--- src/rtl/rom_arbiter.sv ---
// Two-port req/gnt/rvalid front end for the single-port boot ROM.
// Round-robin arbitration, range/alignment/write checking and a one-deep response stage.
module rom_arbiter #(
    parameter int unsigned           ADDR_WIDTH = 32,
    parameter int unsigned           DATA_WIDTH = 32,
    parameter logic [ADDR_WIDTH-1:0] ROM_BASE   = 32'h0010_0000,
    parameter logic [ADDR_WIDTH-1:0] ROM_SIZE   = 32'h0000_0600
) (
    input  logic                  clk_i,
    input  logic                  rst_i,

    input  logic                  instr_req_i,
    input  logic [ADDR_WIDTH-1:0] instr_addr_i,
    output logic                  instr_gnt_o,
    output logic                  instr_rvalid_o,
    output logic [DATA_WIDTH-1:0] instr_rdata_o,
    output logic                  instr_err_o,

    input  logic                  data_req_i,
    input  logic                  data_we_i,
    input  logic [ADDR_WIDTH-1:0] data_addr_i,
    output logic                  data_gnt_o,
    output logic                  data_rvalid_o,
    output logic [DATA_WIDTH-1:0] data_rdata_o,
    output logic                  data_err_o,

    output logic                  rom_req_o,
    output logic [ADDR_WIDTH-1:0] rom_addr_o,
    input  logic [DATA_WIDTH-1:0] rom_rdata_i
);

    typedef enum logic {
        PORT_INSTR = 1'b0,
        PORT_DATA  = 1'b1
    } port_e;

    // One extra bit so a ROM that ends at the top of the address space does not wrap.
    localparam logic [ADDR_WIDTH:0] ROM_LO = {1'b0, ROM_BASE};
    localparam logic [ADDR_WIDTH:0] ROM_HI = ROM_LO + {1'b0, ROM_SIZE};

    port_e                 r_last;
    logic                  r_rsp_valid;
    port_e                 r_rsp_port;
    logic                  r_rsp_err;

    logic                  w_instr_gnt;
    logic                  w_data_gnt;
    logic                  w_any_gnt;
    port_e                 w_sel_port;
    logic [ADDR_WIDTH-1:0] w_sel_addr;
    logic                  w_sel_we;
    logic [ADDR_WIDTH:0]   w_addr_ext;
    logic                  w_legal;

    // NOTE: every signal written here gets a default first so no path leaves it unassigned (no latch).
    always_comb begin
        w_instr_gnt = 1'b0;
        w_data_gnt  = 1'b0;
        if (!rst_i) begin
            if (instr_req_i && (!data_req_i || r_last == PORT_DATA)) begin
                w_instr_gnt = 1'b1;
            end else if (data_req_i) begin
                w_data_gnt = 1'b1;
            end
        end

        w_any_gnt  = w_instr_gnt | w_data_gnt;
        w_sel_port = w_data_gnt ? PORT_DATA : PORT_INSTR;
        w_sel_addr = w_data_gnt ? data_addr_i : instr_addr_i;
        w_sel_we   = w_data_gnt & data_we_i;
        w_addr_ext = {1'b0, w_sel_addr};
        w_legal    = (w_addr_ext >= ROM_LO) && (w_addr_ext < ROM_HI)
                     && (w_sel_addr[1:0] == 2'b00) && !w_sel_we;
    end

    assign instr_gnt_o = w_instr_gnt;
    assign data_gnt_o  = w_data_gnt;
    assign rom_req_o   = w_any_gnt & w_legal;
    assign rom_addr_o  = (w_any_gnt && w_legal) ? w_sel_addr : '0;

    // NOTE: sequential state uses non-blocking assignments so every register samples pre-edge values.
    always_ff @(posedge clk_i or posedge rst_i) begin
        if (rst_i) begin
            r_last      <= PORT_DATA;
            r_rsp_valid <= 1'b0;
            r_rsp_port  <= PORT_INSTR;
            r_rsp_err   <= 1'b0;
        end else begin
            r_rsp_valid <= w_any_gnt;
            if (w_any_gnt) begin
                r_last     <= w_sel_port;
                r_rsp_port <= w_sel_port;
                r_rsp_err  <= ~w_legal;
            end
        end
    end

    // ROM data is only forwarded for legal accesses; errors return zero data.
    always_comb begin
        instr_rvalid_o = 1'b0;
        instr_err_o    = 1'b0;
        instr_rdata_o  = '0;
        data_rvalid_o  = 1'b0;
        data_err_o     = 1'b0;
        data_rdata_o   = '0;
        if (r_rsp_valid) begin
            if (r_rsp_port == PORT_INSTR) begin
                instr_rvalid_o = 1'b1;
                instr_err_o    = r_rsp_err;
                instr_rdata_o  = r_rsp_err ? '0 : rom_rdata_i;
            end else begin
                data_rvalid_o = 1'b1;
                data_err_o    = r_rsp_err;
                data_rdata_o  = r_rsp_err ? '0 : rom_rdata_i;
            end
        end
    end

endmodule
--- config.mk ---
export PLATFORM = asap7
export DESIGN_NAME = rom_arbiter
export DESIGN_NICKNAME = d
export VERILOG_FILES = /design/src/rtl/rom_arbiter.sv
export SDC_FILE = /design/constraint.sdc
export NUM_CORES = 1
export LEC_CHECK = 0
export ABC_CLOCK_PERIOD_IN_PS = 240
export BUFFER_PORTS_ARGS = -buffer_cell BUFx2_ASAP7_75t_R
export CAP_MARGIN = 0
export CELL_PAD_IN_SITES_DETAIL_PLACEMENT = 0
export CELL_PAD_IN_SITES_GLOBAL_PLACEMENT = 1
export CORE_AREA = 0.5 0.5 10.6 9.8
export CORNER = BC
export CTS_BUF_LIST = BUFx4_ASAP7_75t_R BUFx8_ASAP7_75t_R BUFx16f_ASAP7_75t_R
export DETAILED_ROUTE_END_ITERATION = 6
export DIE_AREA = 0 0 11.1 10.3
export MAX_ROUTING_LAYER = M5
export PLACE_DENSITY_LB_ADDON = 0.1
export REMOVE_ABC_BUFFERS = 1
export SLEW_MARGIN = 25
export SYNTH_ARGS = -nofsm -noshare
export SYNTH_HDL_FRONTEND = slang
export SYNTH_SLANG_ARGS = --single-unit
export TNS_END_PERCENT = 100
--- constraint.sdc ---
# times in ps, capacitances in fF
create_clock -name clk_i -period 240 [get_ports clk_i]
set_input_delay 24 -clock clk_i [delete_from_list [all_inputs] [get_ports clk_i]]
set_output_delay 24 -clock clk_i [all_outputs]
set_load 2 [all_outputs]
==> metrics.cfg, run 1 <==
[route]
drt_pass1_iterations = 2
drc = 0
ant_nets = 0
m4_length_um = 87
num_vias = 2280
viasPerCell = 5.43
wl_m2_um = 224
dr.first_iter.drc_count = 58
wl_m3_um = 229
wl_um = 632
wl_per_cell_um = 1.50

[place]
hpwl_um = 544
io_buffers = 181
placed_cell_area_um2 = 29.8
gp_congestion = 0.585

[finish]
design_area_um2 = 30.5
nFillCells = 501
nets = 455
area_growth_pct = 90.3
postLayoutCoreUtil = 0.330
n_antenna_cell = 0
drive_gt1_frac = 0.614

[min_path]
hold_path.class = in2reg
min_path_cells = 2

[yosys]
ys_seq_area_frac = 0.0947
yosysWarnings = 1
synth_top_cell_by_area = AND3x1
yosysMostFrequentCell = AND3x1
ys_top_cells_by_area = AND3x1, BUFx2, AND2x2
synth_top_area_share = 0.355
avgSynthCellArea_um2 = 0.0910
synth_cell_types = 17
ys_async_sr_fraction = 1.00
synth_cells = 176
synth_area_um2 = 16.0
yosys-top-cells-count = AND3x1, BUFx2, AND2x2, AO21x1, INVx1
synth-seq-cells = 4
synthFlopType = DFFASRHQNx1

[critical_path]
rr_worst_depth = 5
end_kind = output port
cp-start-kind = flop
critPathKind = reg2out
slowest_stage = DFFASRHQNx1
path_cells = AND2x2 > OR3x1 > OR5x1 > OAI22x1 > BUFx6f > AND2x2 > BUFx3
rrSetupSlack_ps = 87
required_ps = 216
cp_data_arrival_time_ps = 210
cp_max_fo = 11
max_stage_delay_ps = 41
cpMostUsedCell = AND2x2

[pwr]
total_leakage_power_nw = 19.2
power_density_nw_per_um2 = 5260
ir_worst_vdd_uv = 1540

[sta]
max_slew_margin = 0.660
fmax_ghz = 4.28
finalMaxSlewViolations = 0
setup_tns_ps = 0
finalClockSkew_ps = 0.152
setup_viol = 0
hold_viol = 0
post-route-period-util = 0.974
tightest_slew_ps = 109
fin_crit_ps = 234
rsz0062_at_grt = yes

[cts]
cts_tree = done
cts_buffers = 3
clk_latency_ps = 33
htreeDepth = 1
cts.path.max_buffers = 2
path_clk_slew_ps = 8
cts_sinks = 4
clock-root-buffer = BUFx4

[grt]
grt_usage = 0.0808
grt_overflow_total = 0
grt_pass1_wl_um = 956
grt_max_degree = 55
first_global_vias = 2288

[floorplan]
rows = 34
die_w_um = 11.1
die_h_um = 10.3
core_area_um2 = 92.2
ios = 204
die-area_um2 = 114
start_util = 0.174

[run_status]
status = finished clean

[job]
cap_violations = 0

[area by class of cell]
class	instances	area, um2	share of cell area
clock buffers	3	0.306	0.0100
inverters	11	0.481	0.0158
multi-input cells	121	11.2	0.366
flip-flops and latches	4	1.52	0.0498
well taps	68	1.98	0.0651
tie cells	26	1.14	0.0373
repair buffers	187	13.9	0.456
[logic make-up after synthesis]
group / share of synthesized area
and+or+nand+nor: 0.584
AOI/OAI and AO/OA: 0.113
other: 0.00546
buffers and inverters: 0.203
DFF: 0.0947
[registers in the layout, indices dropped and copies added (netlist names)]
register	count
r_last	1
r_rsp_err	1
r_rsp_valid	1
r_rsp_port	1
[metal layers]
layer	up-vias	part of all wire	global-route usage
M6	0	0	-
M5	0	0.14	0.0591
M4	100	0.14	0.0240
M2	1036	0.35	0.133
M3	222	0.36	0.0963
M1	922	-	-
M7	-	0	-
[worst max-delay path, delay by kind of cell (launching register included)]
family,cells,cell delay [ps]
and+or+nand+nor,4,91
AOI/OAI and AO/OA,1,12
DFF,1,41
buffers and inverters,2,30
[power breakdown]
part	switching, W	total (W)	leakage (nW)	internal, W
combinational	0.0000459	0.0000925	18.5	0.0000466
sequential	0.00000289	0.0000279	0.484	0.0000250
clock	0.0000104	0.0000399	0.228	0.0000296
total	0.0000592	0.000160	19.2	0.000101
[worst paths after layout]
| kind | from | endpoint |
|---|---|---|
| setup / recovery | r_last$_DFFE_PP1P_ | rom_addr_o[2] |
| hold / removal | data_req_i | r_rsp_valid$_DFF_PP0_ |
| setup reg to reg | r_last$_DFFE_PP1P_ | r_rsp_err$_DFFE_PP0P_ |
| hold reg to reg | r_last$_DFFE_PP1P_ | r_last$_DFFE_PP1P_ |
| max in group asynchronous | rst_i | r_last$_DFFE_PP1P_ |
| min in group asynchronous | rst_i | r_rsp_valid$_DFF_PP0_ |
[placed cells by master (no fill, tap or decap), types with 2 or more instances in the layout]
cell / count
AND3x1: 65
AND2x2: 20
OR3x2: 2
NOR2x1: 2
OA21x2: 2
OR3x1: 3
BUFx2: 173
AO21x1: 12
OR5x1: 3
BUFx3: 13
OR4x1: 9
BUFx4: 3
DFFASRHQNx1: 4
TIEHIx1: 4
INVx1: 11
TIELOx1: 22
[through the flow]
| step | power [W] | cells | hold slack [ps] | worst slack, ps |
|---|---|---|---|---|
| after CTS | 0.000161 | 420 | 9.15 | 4.48 |
| after global routing | 0.000167 | 420 | 9.30 | -0.325 |
| final | 0.000160 | 420 | 9.00 | 6.17 |
| after detailed placement | 0.000121 | 415 | 37.7 | 17.5 |
| after floorplan | 0.0000701 | 162 | 19.8 | 14.3 |
| after global placement | 0.000121 | 415 | 37.5 | 18.9 |
[repair_timing]
| action | CTS | global route |
|---|---|---|
| hold buffers | 1 | 0 |
| gates resized for setup | 0 | 9 |
| setup endpoints to repair | 9 | 9 |
| setup buffers | 1 | 0 |
| cloned | 0 | 0 |
| hold endpoints to repair | 3 | 0 |
| pin swaps | 2 | 0 |
Note: power is estimated with default switching activity, not from simulation.
==> run 2: changes to the inputs <==
--- a/config.mk
+++ b/config.mk
@@ -5,16 +5,16 @@
 export SDC_FILE = /design/constraint.sdc
 export NUM_CORES = 1
 export LEC_CHECK = 0
-export ABC_CLOCK_PERIOD_IN_PS = 240
+export ABC_CLOCK_PERIOD_IN_PS = 277
 export BUFFER_PORTS_ARGS = -buffer_cell BUFx2_ASAP7_75t_R
 export CAP_MARGIN = 0
 export CELL_PAD_IN_SITES_DETAIL_PLACEMENT = 0
 export CELL_PAD_IN_SITES_GLOBAL_PLACEMENT = 1
-export CORE_AREA = 0.5 0.5 10.6 9.8
+export CORE_AREA = 0.5 0.5 10.3 9.6
 export CORNER = BC
 export CTS_BUF_LIST = BUFx4_ASAP7_75t_R BUFx8_ASAP7_75t_R BUFx16f_ASAP7_75t_R
 export DETAILED_ROUTE_END_ITERATION = 6
-export DIE_AREA = 0 0 11.1 10.3
+export DIE_AREA = 0 0 10.8 10.1
 export MAX_ROUTING_LAYER = M5
 export PLACE_DENSITY_LB_ADDON = 0.1
 export REMOVE_ABC_BUFFERS = 1
==> constraint.sdc (replaced) <==
# times in ps, capacitances in fF
create_clock -name clk_i -period 277 [get_ports clk_i]
set_input_delay 27.7 -clock clk_i [delete_from_list [all_inputs] [get_ports clk_i]]
set_output_delay 27.7 -clock clk_i [all_outputs]
set_load 2 [all_outputs]
==> metrics.cfg, run 2 (same netlist as run 1, synthesis figures left out) <==
[cts]
postCtsSetupBuffers = 0
htreeDepth = 1
clk_latency_ps = 32
cts.path.max_buffers = 2
cts_tree = done
ctsResizeCount = 0
path_clk_slew_ps = 7
cts_sinks = 4
clock-root-buffer = BUFx4
postCtsHoldBufs = 0
cts_buffers = 3

[finish]
nFillCells = 481
final_common_cell = BUFx2
layout_common_cells = BUFx2, AND3x1, TIELOx1
area_growth_pct = 86.7
n_antenna_cell = 0
drive_gt1_frac = 0.609
postLayoutCoreUtil = 0.345
final_cells = 414
nets = 451

[sta]
max_slew_margin = 0.588
hold_slack_ps = 3.05
tightest_slew_ps = 132
finalClockSkew_ps = 0.197
fmax_ghz = 3.96
fin_crit_ps = 253
setup_tns_ps = 0
hold_viol = 0
rsz0062_at_grt = no
post-route-period-util = 0.912
finalMaxSlewViolations = 0
setup_viol = 0

[route]
wl_um = 622
wl_per_cell_um = 1.50
viasPerCell = 5.40
drt_pass1_iterations = 2
drc = 0
num_vias = 2237
ant_nets = 0
dr.first_iter.drc_count = 41

[critical_path]
cp-start-kind = flop
max_stage_delay_ps = 42
required_ps = 249
path_cells = INVx1 > AO211x2 > INVx1 > AND2x2 > AO21x1 > AND2x2 > BUFx2
cp_data_arrival_time_ps = 225
end_kind = output port
slowest_stage = DFFASRHQNx1
critPathKind = reg2out
cp_max_fo = 11

[run_status]
status = finished clean

[place]
hpwl_um = 527
gp_congestion = 0.634
dp.cells = 411
io_buffers = 181

[job]
cap_violations = 0

[floorplan]
start_util = 0.185
die_w_um = 10.8
rows = 33
die-area_um2 = 109
ios = 204
core_area_um2 = 86.6
die_h_um = 10.1

[grt]
grt_pass1_wl_um = 908
grt_usage = 0.0819
first_global_vias = 2160
grt_overflow_total = 0
grt_max_degree = 67

[pwr]
power_density_nw_per_um2 = 4590
ir_worst_vdd_uv = 1830
total_leakage_power_nw = 18.5

[min_path]
hold_path.class = in2async

[run 2: final cells by class]
type	instances	area, um2	area share
inverter	11	0.481	0.0161
timing repair buffer	183	13.4	0.447
tie	26	1.14	0.0380
tap	66	1.92	0.0644
clock buffer	3	0.306	0.0102
sequential	4	1.52	0.0507
multi-input combinational	121	11.2	0.373
[run 2: metrics by stage]
stage	power, W	setup slack (ps)	area [um2]
finish	0.000137	24.3	29.9
global route	0.000143	14.0	29.9
CTS	0.000138	21.5	29.9
detailed placement	0.000104	47.7	29.6
global placement	0.000105	49.7	29.6
floorplan	0.0000607	47.6	14.3
[run 2: power by group]
part	switching [W]	leakage, nW	internal, W
Combinational	0.0000396	17.7	0.0000397
Sequential	0.00000256	0.484	0.0000217
Clock	0.00000810	0.228	0.0000256
[run 2: critical path, delay by kind of cell, from the launching register on]
family / cells / cell delay, ps
AOI/OAI and AO/OA: 2 / 50
buffers and inverters: 3 / 59
DFF: 1 / 42
and+or+nand+nor: 2 / 38
[run 2: final timing paths]
kind,to,slack [ps],start,depth (start not counted)
worst max-delay path,rom_addr_o[2],24,r_last$_DFFE_PP1P_,7
worst max register to register,r_rsp_err$_DFFE_PP0P_,122,r_last$_DFFE_PP1P_,5
max in group asynchronous,r_last$_DFFE_PP1P_,251,rst_i,2
worst min register to register,r_last$_DFFE_PP1P_,56,r_last$_DFFE_PP1P_,2
worst min-delay path,r_rsp_valid$_DFF_PP0_,3,rst_i,2
min in group clk_i,r_rsp_valid$_DFF_PP0_,15,data_req_i,2
[run 2: routing by layer]
| layer | global-route usage | wire length, um | vias to the layer above |
|---|---|---|---|
| M4 | 0.0252 | 104 | 75 |
| M3 | 0.102 | 230 | 239 |
| M5 | 0.0294 | 46 | 0 |
| M6 | - | 0 | 0 |
| M2 | 0.156 | 242 | 1009 |
| M1 | - | - | 914 |
| M7 | - | 0 | - |
==> run 3: changes to the inputs <==
--- a/config.mk
+++ b/config.mk
@@ -7,7 +7,6 @@
 export LEC_CHECK = 0
 export ABC_CLOCK_PERIOD_IN_PS = 277
 export BUFFER_PORTS_ARGS = -buffer_cell BUFx2_ASAP7_75t_R
-export CAP_MARGIN = 0
 export CELL_PAD_IN_SITES_DETAIL_PLACEMENT = 0
 export CELL_PAD_IN_SITES_GLOBAL_PLACEMENT = 1
 export CORE_AREA = 0.5 0.5 10.3 9.6
@@ -18,6 +17,7 @@
 export MAX_ROUTING_LAYER = M5
 export PLACE_DENSITY_LB_ADDON = 0.1
 export REMOVE_ABC_BUFFERS = 1
+export SETUP_SLACK_MARGIN = 50.0
 export SLEW_MARGIN = 25
 export SYNTH_ARGS = -nofsm -noshare
 export SYNTH_HDL_FRONTEND = slang
==> metrics.cfg, run 3 (same netlist as run 1, synthesis figures left out) <==
[critical_path]
end_kind = output port
critPathLaunch = r_last$_DFFE_PP1P_
cp_data_arrival_time_ps = 208
required_ps = 249
cp_max_fo = 5
rr_worst_depth = 7
rrSetupSlack_ps = 104
timing.rr.end = r_rsp_err$_DFFE_PP0P_
critPathKind = reg2out
timing.rr.start = r_last$_DFFE_PP1P_
cp-start-kind = flop

[route]
wl_m2_um = 246
dr.first_iter.drc_count = 43
wl_um = 628
num_vias = 2277
wl_m3_um = 231
wl_per_cell_um = 1.50
ant_nets = 0
m4_length_um = 104
viasPerCell = 5.43
drc = 0
drt_pass1_iterations = 2

[cts]
clk_latency_ps = 32
cts_sinks = 4
cts_buffers = 3
cts.path.max_buffers = 2
cts_tree = done
clock-root-buffer = BUFx4
htreeDepth = 1
path_clk_slew_ps = 7

[floorplan]
core_area_um2 = 86.6
start_util = 0.185
die-area_um2 = 109
rows = 33
die_w_um = 10.8
ios = 204
die_h_um = 10.1

[sta]
rsz0062_at_grt = yes
tightest_slew_ps = 132
fin_crit_ps = 236
fmax_ghz = 4.24
setup_viol = 0
max_slew_margin = 0.586
setup_tns_ps = 0
hold_viol = 0
hold_slack_ps = 3.04
post-route-period-util = 0.851
finalMaxSlewViolations = 0
finalClockSkew_ps = 0.197

[run_status]
status = finished clean

[grt]
first_global_vias = 2180
grt_max_degree = 67
grt_usage = 0.0832
grt_overflow_total = 0
grt_pass1_wl_um = 920

[finish]
n_antenna_cell = 0
area_growth_pct = 92.3
final_common_cell = BUFx2
design_area_um2 = 30.8
drive_gt1_frac = 0.618
final_cells = 419
nets = 456
layout_common_cells = BUFx2, AND3x1, TIELOx1

[pwr]
ir_worst_vdd_uv = 1860
p_total_w = 0.000139
power_density_nw_per_um2 = 4530
total_leakage_power_nw = 19.8

[place]
placed_cell_area_um2 = 29.6
gp_congestion = 0.634
io_buffers = 181
hpwl_um = 527
dp.cells = 411

[job]
cap_violations = 0

[min_path]
hold_path.class = in2async

[run 3: cell types whose count changed in the layout (fill, tap and decap cells not counted), sizes merged]
| cell | change |
|---|---|
| BUF | +5 |
[run 3: power by group]
part           switching [W]  internal [W]
sequential        0.00000258     0.0000217
clock             0.00000810     0.0000256
combinational      0.0000402     0.0000411
[run 3: critical path, stage by stage, from the launching register on]
cell,delay (ps)
DFFASRHQNx1,42
AND2x2,18
OR3x1,21
OR5x1,32
OAI22x1,15
BUFx3,19
AND2x2,15
BUFx3,13
[run 3: how the worst max path moves through the flow]
stage,slack [ps],end,depth (start not counted)
2_1_floorplan,48,instr_err_o,2
3_3_place_gp,50,rom_addr_o[7],7
3_5_place_dp,48,rom_addr_o[7],7
4_1_cts,41,rom_addr_o[9],7
5_1_grt,35,rom_addr_o[9],7
6_report,41,rom_addr_o[9],7
[run 3: area by class of cell]
cell class,count,area (um2)
Tap cell,66,1.92
Inverter,11,0.510
Clock buffer,3,0.306
Multi-Input combinational cell,121,11.3
Fill cell,487,55.8
Tie cell,26,1.14
Sequential cell,4,1.52
Timing Repair Buffer,188,14.1
[run 3: what timing repair did]
item	CTS	global route
cloned	1	0
pin swaps	5	1
resized for setup	11	7
setup buffers	3	1
hold buffers	0	0
setup endpoints to repair	11	11
[run 3: routing by layer]
layer	track usage	vias to the layer above	share of wire
M6	-	0	0
M2	0.158	1037	0.39
M7	-	-	0
M4	0.0252	75	0.17
M3	0.104	241	0.37
M5	0.0294	0	0.073
M1	-	924	-
[run 3: per-stage QoR]
stage,util,worst slack (ps)
2_1_floorplan,-,47.6
3_3_place_gp,0.342,49.7
3_5_place_dp,0.342,47.7
4_1_cts,0.352,40.9
5_1_grt,0.355,34.7
6_report,0.355,41.3
